$ cat config.mk
export PLATFORM = ihp-sg13g2
export DESIGN_NAME = relu_backprop_flat
export DESIGN_NICKNAME = d
export VERILOG_FILES = /design/src/rtl/relu_backprop_pkg.sv /design/src/rtl/relu_backprop_if.sv /design/src/rtl/relu_backprop_mask_fifo.sv /design/src/rtl/relu_backprop.sv /design/src/flat_wrapper.sv
export SDC_FILE = /design/constraint.sdc
export NUM_CORES = 1
export LEC_CHECK = 0
export ABC_AREA = 1
export BUFFER_PORTS_ARGS = -buffer_cell sg13g2_buf_2
export CAP_MARGIN = 20
export CORE_MARGIN = 20
export CORE_UTILIZATION = 48
export DETAILED_ROUTE_END_ITERATION = 8
export PLACE_DENSITY = 0.81
export SLEW_MARGIN = 20
export SYNTH_ARGS = -nofsm -noshare
export SYNTH_HDL_FRONTEND = slang
export SYNTH_SLANG_ARGS = --single-unit
$ cat constraint.sdc
create_clock -name clock_i -period 0.99 [get_ports clock_i]
set_input_delay 0.0495 -clock clock_i [delete_from_list [all_inputs] [get_ports clock_i]]
set_output_delay 0.0495 -clock clock_i [all_outputs]
set_load 0.01 [all_outputs]
$ cat src/rtl/relu_backprop_pkg.sv
// Shared definitions for the relu backward-pass block: lane width and the
// per-lane relu sign test / gradient gate used by the top level.
package relu_backprop_pkg;

    localparam int LANE_W = 8;

    // A lane survives relu only when it is strictly positive as a signed byte.
    function automatic logic lane_active(input logic signed [LANE_W-1:0] lane);
        return ~lane[LANE_W-1] & (|lane[LANE_W-2:0]);
    endfunction

    function automatic logic [LANE_W-1:0] lane_gate(input logic keep,
                                                    input logic signed [LANE_W-1:0] lane);
        return keep ? lane : '0;
    endfunction

endpackage

$ cat src/rtl/relu_backprop_if.sv
// Forward-vector, gradient and gated-output handshakes of relu_backprop.
interface relu_backprop_if
    import relu_backprop_pkg::*;
#(
    parameter int SIZE = 4
);
    logic                   fwd_valid;
    logic [LANE_W*SIZE-1:0] fwd_in;
    logic                   fwd_ready;
    logic                   grad_valid;
    logic [LANE_W*SIZE-1:0] grad_in;
    logic                   grad_ready;
    logic                   out_valid;
    logic [LANE_W*SIZE-1:0] out_data;
    logic                   out_ready;

    modport master (
        output fwd_valid, fwd_in, grad_valid, grad_in, out_ready,
        input  fwd_ready, grad_ready, out_valid, out_data
    );

    modport slave (
        input  fwd_valid, fwd_in, grad_valid, grad_in, out_ready,
        output fwd_ready, grad_ready, out_valid, out_data
    );
endinterface

$ cat src/rtl/relu_backprop_mask_fifo.sv
// W-bit x DEPTH synchronous FIFO holding relu sign masks; clear has priority
// over push and pop, and the count is derived from the accepted operations.
module relu_mask_fifo #(
    parameter int W     = 4,
    parameter int DEPTH = 8,
    localparam int PTR_W = $clog2(DEPTH),
    localparam int CNT_W = $clog2(DEPTH + 1)
) (
    input  logic             clk_i,
    input  logic             rst_ni,
    input  logic             clear_i,
    input  logic             push_i,
    input  logic [W-1:0]     wdata_i,
    input  logic             pop_i,
    output logic [W-1:0]     rdata_o,
    output logic             full_o,
    output logic             empty_o,
    output logic [CNT_W-1:0] count_o
);
    logic [W-1:0]     mem_q [DEPTH];
    logic [PTR_W-1:0] wr_q, wr_d, rd_q, rd_d;
    logic [CNT_W-1:0] count_q, count_d;
    logic             push_ok, pop_ok;

    assign full_o  = (count_q == CNT_W'(DEPTH));
    assign empty_o = (count_q == '0);
    assign push_ok = push_i & ~full_o & ~clear_i;
    assign pop_ok  = pop_i & ~empty_o & ~clear_i;

    always_comb begin
        wr_d    = wr_q;
        rd_d    = rd_q;
        count_d = count_q;
        if (clear_i) begin
            wr_d    = '0;
            rd_d    = '0;
            count_d = '0;
        end else begin
            if (push_ok) wr_d = wr_q + PTR_W'(1);
            if (pop_ok)  rd_d = rd_q + PTR_W'(1);
            unique case ({push_ok, pop_ok})
                2'b10:   count_d = count_q + CNT_W'(1);
                2'b01:   count_d = count_q - CNT_W'(1);
                default: count_d = count_q;
            endcase
        end
    end

    always_ff @(posedge clk_i or negedge rst_ni) begin
        if (!rst_ni) begin
            wr_q    <= '0;
            rd_q    <= '0;
            count_q <= '0;
        end else begin
            wr_q    <= wr_d;
            rd_q    <= rd_d;
            count_q <= count_d;
        end
    end

    // Storage needs no reset: only entries between the pointers are ever read.
    always_ff @(posedge clk_i) begin
        if (push_ok) mem_q[wr_q] <= wdata_i;
    end

    assign rdata_o = mem_q[rd_q];
    assign count_o = count_q;

endmodule

$ cat src/rtl/relu_backprop.sv
// Backward pass of relu: stores a sign mask per forward vector and zeroes the
// gradient lanes whose forward input was not strictly positive.
module relu_backprop
    import relu_backprop_pkg::*;
#(
    parameter int SIZE  = 4,
    parameter int DEPTH = 8,
    localparam int CNT_W = $clog2(DEPTH + 1)
) (
    input  logic             clock_i,
    input  logic             reset_i,
    input  logic             clear_i,
    relu_backprop_if.slave   bus,
    output logic [CNT_W-1:0] mask_count_o
);
    localparam int VEC_W = LANE_W * SIZE;

    logic [SIZE-1:0]  fwd_mask, pop_mask;
    logic [VEC_W-1:0] gated;
    logic             fifo_full, fifo_empty, push, pop;
    logic [VEC_W-1:0] out_q, out_d;
    logic             out_valid_q, out_valid_d;

    always_comb begin
        fwd_mask = '0;
        gated    = '0;
        for (int i = 0; i < SIZE; i++) begin
            fwd_mask[i] = lane_active(bus.fwd_in[i*LANE_W +: LANE_W]);
            gated[i*LANE_W +: LANE_W] = lane_gate(pop_mask[i], bus.grad_in[i*LANE_W +: LANE_W]);
        end
    end

    assign bus.fwd_ready = ~fifo_full;
    // A clear discards this cycle's pop, so no gradient is taken alongside it.
    assign bus.grad_ready = ~fifo_empty & (~out_valid_q | bus.out_ready) & ~clear_i;
    assign push = bus.fwd_valid & bus.fwd_ready;
    assign pop  = bus.grad_valid & bus.grad_ready;

    relu_mask_fifo #(
        .W     (SIZE),
        .DEPTH (DEPTH)
    ) u_fifo (
        .clk_i   (clock_i),
        .rst_ni  (reset_i),
        .clear_i (clear_i),
        .push_i  (push),
        .wdata_i (fwd_mask),
        .pop_i   (pop),
        .rdata_o (pop_mask),
        .full_o  (fifo_full),
        .empty_o (fifo_empty),
        .count_o (mask_count_o)
    );

    always_comb begin
        out_d       = out_q;
        out_valid_d = out_valid_q;
        if (pop) begin
            out_d       = gated;
            out_valid_d = 1'b1;
        end else if (bus.out_ready) begin
            out_valid_d = 1'b0;
        end
    end

    always_ff @(posedge clock_i or negedge reset_i) begin
        if (!reset_i) begin
            out_q       <= '0;
            out_valid_q <= 1'b0;
        end else begin
            out_q       <= out_d;
            out_valid_q <= out_valid_d;
        end
    end

    assign bus.out_valid = out_valid_q;
    assign bus.out_data  = out_q;

endmodule

$ cat src/flat_wrapper.sv
// flat-port wrapper written by rule: the top's interface ports become plain ports
module relu_backprop_flat import relu_backprop_pkg::*;
#(
    parameter int SIZE  = 4,
    parameter int DEPTH = 8,
    localparam int CNT_W = $clog2(DEPTH + 1)
)
  (clock_i, reset_i, clear_i, mask_count_o, bus_fwd_valid, bus_fwd_in, bus_grad_valid, bus_grad_in, bus_out_ready, bus_fwd_ready, bus_grad_ready, bus_out_valid, bus_out_data);
  relu_backprop_if #(.SIZE(SIZE)) bus_i ();
  input  logic clock_i;
  input  logic reset_i;
  input  logic clear_i;
  output logic [CNT_W-1:0] mask_count_o;
  input wire logic [$bits(bus_i.fwd_valid)-1:0] bus_fwd_valid;
  input wire logic [$bits(bus_i.fwd_in)-1:0] bus_fwd_in;
  input wire logic [$bits(bus_i.grad_valid)-1:0] bus_grad_valid;
  input wire logic [$bits(bus_i.grad_in)-1:0] bus_grad_in;
  input wire logic [$bits(bus_i.out_ready)-1:0] bus_out_ready;
  output wire logic [$bits(bus_i.fwd_ready)-1:0] bus_fwd_ready;
  output wire logic [$bits(bus_i.grad_ready)-1:0] bus_grad_ready;
  output wire logic [$bits(bus_i.out_valid)-1:0] bus_out_valid;
  output wire logic [$bits(bus_i.out_data)-1:0] bus_out_data;
  assign bus_i.fwd_valid = bus_fwd_valid;
  assign bus_i.fwd_in = bus_fwd_in;
  assign bus_i.grad_valid = bus_grad_valid;
  assign bus_i.grad_in = bus_grad_in;
  assign bus_i.out_ready = bus_out_ready;
  assign bus_fwd_ready = bus_i.fwd_ready;
  assign bus_grad_ready = bus_i.grad_ready;
  assign bus_out_valid = bus_i.out_valid;
  assign bus_out_data = bus_i.out_data;
  relu_backprop #(.SIZE(SIZE), .DEPTH(DEPTH)) u_core (.clock_i(clock_i), .reset_i(reset_i), .clear_i(clear_i), .bus(bus_i), .mask_count_o(mask_count_o));
endmodule
==> results of run 1 <==
==> registers in the layout, summed over array words and instances (netlist names) <==
| signal | flops |
|---|---|
| u_core.u_fifo.rd_q | 3 |
| u_core.bus.out_valid | 1 |
| u_core.u_fifo.wr_q | 3 |
| u_core.bus.out_data | 32 |
| u_core.u_fifo.count_o | 4 |
| u_core.u_fifo.mem_q | 32 |
==> power groups by stage <==
stage,registers [mW],clock network [mW],logic (mW)
finish,5.76,2.21,3.17
global route,5.81,2.36,3.40
CTS,5.72,2.21,2.81
detailed placement,5.74,0,2.51
global placement,5.71,0,2.43
floorplan,5.80,0,1.18
==> synthesized netlist by cell type <==
cell,number,share of area (%)
nand3_1,41,5.8
nor4_1,4,0.68
o21ai_1,64,9.1
nor2_2,6,1.0
inv_1,67,5.7
nand3b_1,1,0.20
inv_2,1,0.11
nor2_1,30,3.4
nor3_2,4,1.0
and2_1,2,0.28
a21oi_1,33,4.7
buf_2,2,0.28
buf_4,1,0.23
or2_1,1,0.14
xnor2_1,1,0.23
dfrbpq_1,75,58
a22oi_1,6,1.0
nand2_2,3,0.51
or4_1,4,0.91
a21o_1,1,0.20
a21oi_2,1,0.23
nand2_1,36,4.1
a221oi_1,1,0.23
nor2b_2,1,0.20
nor3_1,5,0.71
tiehi,1,0.11
buf_1,12,1.4
==> worst max-delay path by stage <==
stage	start	slack (ns)	cells after the start	to
after floorplan	u_core.u_fifo.count_o[3]	-0.04	12	u_core.u_fifo.count_o[3]
after global placement	u_core.u_fifo.count_o[3]	-0.09	10	u_core.u_fifo.mem_q[7][3]
after detailed placement	u_core.u_fifo.count_o[3]	-0.17	10	u_core.u_fifo.mem_q[7][3]
after CTS	u_core.u_fifo.count_o[3]	-0.1	11	u_core.u_fifo.mem_q[5][0]
after global routing	u_core.u_fifo.rd_q[0]	-0.33	9	u_core.bus.out_data[0]
final	u_core.u_fifo.rd_q[0]	-0.25	9	u_core.bus.out_data[0]
==> cell type report <==
type                            count  area [um^2]  area share (%)
Timing Repair Buffer              233         2620            26.4
Sequential cell                    75         3690            37.2
Clock inverter                      5         27.2           0.275
Inverter                           68          388            3.92
Clock buffer                       27          464            4.69
Multi-Input combinational cell    245         2490            25.2
Tie cell                           32          232            2.34
==> cells by family after synthesis <==
logic type	count (synthesis)	share of synthesized area (%)
AO/OA/AOI/OAI	106	15.4
XOR/XNOR	1	0.227
AND/OR/NAND/NOR	138	19.0
buffers and inverters	83	7.70
other	1	0.114
flip-flops	75	57.5
==> through the flow <==
stage                     TNS [ns]  std cells
final                        -7.61        685
after detailed placement     -5.64        592
after CTS                    -4.11        673
after global placement       -2.12        592
after global routing        -13.05        685
after floorplan             -0.566        435
==> worst register-to-register path, delay by kind of cell (launching register included) <==
family          cells  stage delay (ns)
simple gates        2             0.30
flops               1             0.21
compound gates      4             0.33
buf+inv             3             0.25
==> per-layer routing <==
| layer | routed length (um) | global-route usage, % |
|---|---|---|
| Metal2 | 10200 | 26.4 |
| Metal3 | 7110 | 13.4 |
| Metal4 | 1070 | 0.211 |
| Metal5 | 42 | 0 |
==> what timing repair did <==
item,4_1_cts,5_1_grt
pin swaps,34,30
hold endpoints to repair,42,0
setup endpoints to repair,71,75
setup buffers,12,18
gates resized for setup,57,43
hold buffers,37,0
==> impl_metrics.tcl, run 1 <==
set metrics [dict create \
    drv_fanout 1 \
    via_per_inst 5.84 \
    layout_common_cells "buf_2 (122), dfrbpq_1 (69), inv_1 (65), o21ai_1 (64), buf_1 (61)" \
    period_needed_ns 1.24 \
    seq_power_share_pct 51.7 \
    rr_endpoint "u_core.bus.out_data[0]" \
    synth.distinct_cells 27 \
    pre_cts_ws_ns -0.173 \
    clk_pin_slew_worst_paths_ns 0.04 \
    min_to "u_core.u_fifo.mem_q[6][2]" \
    period_share_pct 125 \
    nFillCells 442 \
    route.detailed.wl_per_inst_um 26.9 \
    finalWorstSetupSlack_ns -0.249 \
    gp_congestion 0.551 \
    cp.required_ns 1.16 \
    dpl_cell_area_mm2 0.00818 \
    outcome "finished with violations" \
    drc 0 \
    rrSetupSlack_ns -0.25 \
    cpPeakStageDelay_ns 0.21 \
    htreeDepth 4 \
    grt_usage_pct 9.59 \
    grt_overflow 0 \
    wl_mm 18.4 \
    maxCapViolCount 0 \
    hold_viol_final 0 \
    synthCells 404 \
    total_power_mw 11.1 \
    cts_tree "done" \
    fin_area_mm2 0.00991 \
    fmax_mhz 807 \
    r2r_cells 9 \
    antenna_found_initial 0 \
    post-dp-hpwl_mm 11.4 \
    cp_cell_sequence "buf_8, buf_16, buf_8, a21oi_2, o21ai_1, a21oi_1, or2_2, nand3_1, o21ai_1" \
    design.core.area_mm2 0.0126 \
    cp_max_fo 8 \
    r2r-start "u_core.u_fifo.rd_q[0]" \
    ioPinCount 109 \
    ir_drop_mv 40.9 \
    cp-start-kind "register" \
    netlist_area_mm2 0.00639 \
    grt_setup_unrepaired "yes" \
    core.rowCount 29 \
    die_area_mm2 0.0241 \
    die_h_um 155 \
    cts_sinks 75 \
    postRouteAntennaNets 0 \
    whs_path_depth 4 \
    cp_slowest_cell "dfrbpq_2" \
    max_slew_margin_pct 90.3 \
    ys_ff_latch 75 \
    syn_to_final_growth_pct 55.2 \
    drt-pass1-iter-count 4 \
    hold_slack_ns 0.0472 \
    p_leak_nw 271 \
    drt_iter0_drc 282 \
    cts_made_buffers 17 \
    swShare_pct 26.2 \
    p_switching_mw 2.91 \
    final_max_slew_viol_count 0 \
    synth-seq-area-share_pct 57.5 \
    p_comb_share_pct 28.4 \
    io_buffers 108 \
    grt_pass1_wl_mm 25.9 \
    hold_class "input pin to register" \
    p_per_area_mw_per_mm2 1120 \
    drive_gt1_share_pct 37.5 \
    grt_max_degree 17 \
    clockBufferDepth 2 \
    cts_root_buffer "buf_4" \
    avgSynthCellArea_um2 15.8 \
    final_common_cell "buf_2" \
    p_clk_share_pct 19.8 \
    synth_warnings 1 \
    clock_latency_ns 0.34 \
    initial_utilization_pct 50.6 \
    die_w_um 155 \
    utilization_pct 78.5 \
    insertedDiodeCount 0 \
    tap_cells 0 \
    worst-path-buf-inv 3 \
    setup_viol 72 \
    violations "fanout limit, setup timing" \
    power.internal_mw 8.22 \
    grt_pass1_vias 3794 \
    worstPathArrival_ns 1.41 \
    fin_nets 742 \
    setup.worst_path.end_class "register" \
    hp-start "bus_fwd_in[23]" \
    crit_family "compound AO/OA/AOI/OAI gates" \
    route.vias.total 3998 \
    skew_ns 0.00696 \
    tightest_slew_ns 0.243 \
    path_class "register to register" \
]
Power figures use the tool's default switching activity.
==> run 2: changes to the inputs <==
--- a/config.mk
+++ b/config.mk
@@ -11,6 +11,7 @@
 export CORE_MARGIN = 20
 export CORE_UTILIZATION = 48
 export DETAILED_ROUTE_END_ITERATION = 8
+export HOLD_SLACK_MARGIN = 0.05
 export PLACE_DENSITY = 0.81
 export SLEW_MARGIN = 20
 export SYNTH_ARGS = -nofsm -noshare
==> run 2 against run 1 <==
Compared with the run above: the flow still finishes with violations (fanout limit, setup timing); utilization is 0.86 points higher; global-route usage is 0.57 points higher; clock-buffer cell count stayed put; critical endpoint is now u_core.bus.out_data[20]; largest cell class unchanged; highest routed layer unchanged.
==> impl_metrics.tcl, run 2 (same netlist as run 1, synthesis figures left out) <==
set metrics [dict create \
    grt_pass1_vias 3809 \
    design.core.area_mm2 0.0126 \
    route.detailed.wl_per_inst_um 27.9 \
    skew_ns 0.00589 \
    grt_max_degree 17 \
    worstPathArrival_ns 1.41 \
    cp.required_ns 1.17 \
    hold_viol_final 0 \
    period_share_pct 123 \
    route.vias.total 4093 \
    cts_tree "done" \
    insertedDiodeCount 0 \
    fin_area_mm2 0.0100 \
    final_max_slew_viol_count 0 \
    cp_max_fo 8 \
    gp_congestion 0.551 \
    postRouteAntennaNets 0 \
    wl_mm 19.3 \
    clock_latency_ns 0.33 \
    drive_gt1_share_pct 37.8 \
    maxCapViolCount 0 \
    cts_made_buffers 17 \
    htreeDepth 4 \
    tap_cells 0 \
    die_h_um 155 \
    grt_setup_unrepaired "yes" \
    period_needed_ns 1.22 \
    wl_metal2_mm 10.6 \
    placedCellCount 592 \
    max_slew_margin_pct 90.3 \
    route.metal3.wl_mm 7.08 \
    drc 0 \
    fin_cells 694 \
    tightest_slew_ns 0.242 \
    via_per_inst 5.90 \
    io_buffers 108 \
    post-dp-hpwl_mm 11.4 \
    finalWorstSetupSlack_ns -0.233 \
    die_w_um 155 \
    cts_sinks 75 \
    total_power_mw 11.3 \
    layout_common_cells "buf_2 (124), buf_1 (68), dfrbpq_1 (68), o21ai_1 (64), inv_1 (63)" \
    wl_metal4_mm 1.65 \
    grt_usage_pct 10.2 \
    clockBufferDepth 2 \
    p_per_area_mw_per_mm2 1120 \
    utilization_pct 79.4 \
    drv_fanout 1 \
    hold_class "input pin to register" \
    drt_iter0_drc 388 \
    initial_utilization_pct 50.6 \
    die_area_mm2 0.0241 \
    outcome "finished with violations" \
    cp-start-kind "register" \
    grt_overflow 0 \
    fin_nets 751 \
    cts_root_buffer "buf_4" \
    ir_drop_mv 28.7 \
    p_leak_nw 271 \
    dpl_cell_area_mm2 0.00818 \
    pre_cts_ws_ns -0.173 \
    core.rowCount 29 \
    violations "fanout limit, setup timing" \
    path_class "register to register" \
    syn_to_final_growth_pct 56.9 \
    final_common_cell "buf_2" \
    clk_pin_slew_worst_paths_ns 0.03 \
    fmax_mhz 818 \
    setup_viol 72 \
    antenna_found_initial 0 \
    setup.worst_path.end_class "register" \
    ioPinCount 109 \
    drt-pass1-iter-count 5 \
    grt_pass1_wl_mm 27.2 \
]
-- run 2: cell types whose count changed in the layout (fill, tap and decap cells not counted), sizes merged --
cell         previous run  this run
dlygate4sd3            37        39
buf                   223       230
-- run 2: worst paths after layout --
| check | cells past startpoint | slack, ns | start | end |
|---|---|---|---|---|
| max reg2reg | 9 | -0.23 | u_core.u_fifo.rd_q[0] | u_core.bus.out_data[20] |
| max in group asynchronous | 3 | 0.32 | reset_i | u_core.bus.out_data[10] |
| min in group asynchronous | 2 | 0.36 | reset_i | u_core.bus.out_data[22] |
| min reg2reg | 2 | 0.29 | u_core.u_fifo.mem_q[7][2] | u_core.u_fifo.mem_q[7][2] |
| max | 9 | -0.23 | u_core.u_fifo.rd_q[0] | u_core.bus.out_data[20] |
| min | 4 | 0.1 | bus_fwd_in[31] | u_core.u_fifo.mem_q[3][3] |
-- run 2: cell type report --
cell class                 instances  area (um^2)
sequential                        75         3690
timing repair buffer             242         2730
fill                             416         2610
multi-input combinational        245         2490
clock buffer                      27          464
inverter                          68          392
tie                               32          232
clock inverter                     5         27.2
-- run 2: where the power goes --
part	switching, mW	internal [mW]	total (mW)
Sequential	0.375	5.40	5.78
Combinational	1.74	1.53	3.27
Clock	0.883	1.35	2.23
-- run 2: metrics by stage --
| step | setup TNS [ns] | hold slack, ns |
|---|---|---|
| after CTS | -4.11 | 0.0680 |
| after detailed placement | -5.64 | 0.221 |
| after global placement | -2.12 | 0.219 |
| after floorplan | -0.566 | 0.108 |
| after global routing | -14.69 | 0.101 |
| final | -9.79 | 0.0957 |
-- run 2: layer usage --
layer | track usage [%] | share of wire (%)
Metal2 | 28.6 | 55
Metal5 | 0 | 0.13
Metal4 | 0.593 | 8.6
Metal3 | 13.4 | 37
-- run 2: timing repair --
action,4_1_cts,5_1_grt
hold buffers,39,0
endpoints found under the setup margin,71,75
hold endpoints to repair,54,0
pin swaps,34,35
setup buffers,12,25
gates resized for setup,57,42
-- run 2: worst max-delay path, stage by stage (launching register included) --
cell	delay, ns
dfrbpq_2	0.20
buf_8	0.09
buf_1	0.09
nand2_2	0.05
o21ai_1	0.06
a22oi_1	0.11
a22oi_1	0.14
buf_8	0.13
nand3_1	0.11
o21ai_1	0.09
==> run 3: changes to the inputs <==
--- a/config.mk
+++ b/config.mk
@@ -12,7 +12,7 @@
 export CORE_UTILIZATION = 48
 export DETAILED_ROUTE_END_ITERATION = 8
 export HOLD_SLACK_MARGIN = 0.05
-export PLACE_DENSITY = 0.81
+export PLACE_DENSITY = 0.78
 export SLEW_MARGIN = 20
 export SYNTH_ARGS = -nofsm -noshare
 export SYNTH_HDL_FRONTEND = slang
==> run 3 against run 2 <==
Compared with the run above: the run still ends with fanout limit, setup timing unresolved; sequential power is essentially flat; non-clock buffer count decreased by 2; register-to-register slack better by 0.02 ns; largest power group unchanged; highest routed layer is now Metal4.
==> impl_metrics.tcl, run 3 (same netlist as run 1, synthesis figures left out) <==
set metrics [dict create \
    outcome "finished with violations" \
    violations "fanout limit, setup timing" \
    crit_start "u_core.u_fifo.count_o[3]" \
    io_buffers 108 \
    r2r-start "u_core.u_fifo.count_o[3]" \
    layout_common_cells "buf_2 (119), dfrbpq_1 (69), inv_1 (65), o21ai_1 (64), buf_1 (60)" \
    fin_area_mm2 0.0102 \
    cts_made_buffers 17 \
    ioPinCount 109 \
    final_common_cell "buf_2" \
    cp_max_fo 8 \
    hold_slack_ns 0.105 \
    setup_viol 72 \
    setup.worst_path.end_class "register" \
    dpl_cell_area_mm2 0.00827 \
    hp-start "bus_fwd_in[31]" \
    finalWorstSetupSlack_ns -0.208 \
    skew_ns 0.00633 \
    clockBufferDepth 2 \
    clock_latency_ns 0.33 \
    cp-start-kind "register" \
    syn_to_final_growth_pct 59.7 \
    drt-pass1-iter-count 4 \
    drive_gt1_share_pct 37.4 \
    cp_slowest_cell "dfrbpq_2" \
    cts_tree "done" \
    timing.critical_path.mode_cell "nand2_2" \
    die_w_um 155 \
    grt_usage_pct 10.1 \
    route.detailed.wl_per_inst_um 28.7 \
    period_needed_ns 1.20 \
    grt_setup_unrepaired "yes" \
    placedCellCount 601 \
    wl_mm 19.9 \
    tightest_slew_ns 0.255 \
    fmax_mhz 835 \
    utilization_pct 80.8 \
    die_h_um 155 \
    drc 0 \
    cts_sinks 75 \
    hold_class "input pin to register" \
    p_per_area_mw_per_mm2 1130 \
    cp_cell_sequence "inv_2, nor2_2, nand2_2, nand3_1, inv_1, nand2_2, buf_1, nor3_2, buf_8, nand2_2, o21ai_1" \
    post-dp-hpwl_mm 11.9 \
    postRouteAntennaNets 0 \
    antenna_found_initial 0 \
    period_share_pct 121 \
    core.rowCount 29 \
    drv_fanout 1 \
    nFillCells 411 \
    gp_congestion 0.552 \
    cts_root_buffer "buf_4" \
    cpPeakStageDelay_ns 0.20 \
    via_per_inst 5.96 \
    insertedDiodeCount 0 \
    cp.required_ns 1.19 \
    initial_utilization_pct 50.6 \
    maxCapViolCount 0 \
    worstPathArrival_ns 1.40 \
    grt_overflow 0 \
    design.core.area_mm2 0.0126 \
    grt_max_degree 17 \
    hold_viol_final 0 \
    final_max_slew_viol_count 0 \
    drt_iter0_drc 334 \
    die_area_mm2 0.0241 \
    path_class "register to register" \
    pre_cts_ws_ns -0.176 \
    tap_cells 0 \
    clk_pin_slew_worst_paths_ns 0.04 \
    htreeDepth 4 \
    fin_cells 692 \
    fin_nets 749 \
    grt_pass1_wl_mm 27.2 \
    grt_pass1_vias 3911 \
    ir_drop_mv 13.0 \
    max_slew_margin_pct 89.8 \
    route.vias.total 4125 \
    p_leak_nw 265 \
]
[run 3: per-layer routing]
| layer | wire length, um | vias up | global-route usage [%] |
|---|---|---|---|
| Metal3 | 7420 | 246 | 13.5 |
| Metal2 | 10900 | 1937 | 27.8 |
| Metal4 | 1520 | 0 | 1.15 |
| Metal1 | - | 1942 | - |
| Metal5 | 0 | - | 0 |
[run 3: through the flow]
step | power, mW | TNS, ns
detailed placement | 8.37 | -6.19
CTS | 11.0 | -4.28
finish | 11.5 | -9.06
floorplan | 6.98 | -0.566
global route | 12.0 | -14.85
global placement | 8.26 | -2.08
[run 3: timing repair]
action                     CTS  global route
hold endpoints to repair    54             0
setup endpoints to repair   70            76
gates resized for setup     72            38
hold buffers                39             0
pin swaps                   39            35
setup buffers               19             6
[run 3: cell type report]
cell class / instances / area, um^2 / share of cell area, %
Clock inverter: 5 / 27.2 / 0.267
Sequential cell: 75 / 3690 / 36.1
Tie cell: 32 / 232 / 2.28
Clock buffer: 27 / 464 / 4.55
Inverter: 68 / 399 / 3.91
Timing Repair Buffer: 240 / 2920 / 28.7
Multi-Input combinational cell: 245 / 2470 / 24.2
[run 3: power by group]
group          switching [mW]  internal, mW
logic                    1.78          1.75
clock network           0.890          1.35
registers               0.365          5.40
[run 3: worst max-delay path: cells and delay by family, from the launching register on]
| family | cells | cell delay (ns) |
|---|---|---|
| buffers and inverters | 4 | 0.36 |
| flip-flops | 1 | 0.20 |
| AND/OR/NAND/NOR | 6 | 0.48 |
| AO/OA/AOI/OAI | 1 | 0.05 |
[run 3: final timing paths]
kind | to | slack, ns | depth (start not counted)
hold / removal | u_core.u_fifo.mem_q[4][3] | 0.10 | 4
setup reg to reg | u_core.u_fifo.mem_q[0][2] | -0.21 | 11
setup / recovery | u_core.u_fifo.mem_q[0][2] | -0.21 | 11
hold reg to reg | u_core.bus.out_data[14] | 0.30 | 2
max in group asynchronous | u_core.bus.out_data[18] | 0.31 | 3
min in group asynchronous | u_core.bus.out_data[22] | 0.36 | 2
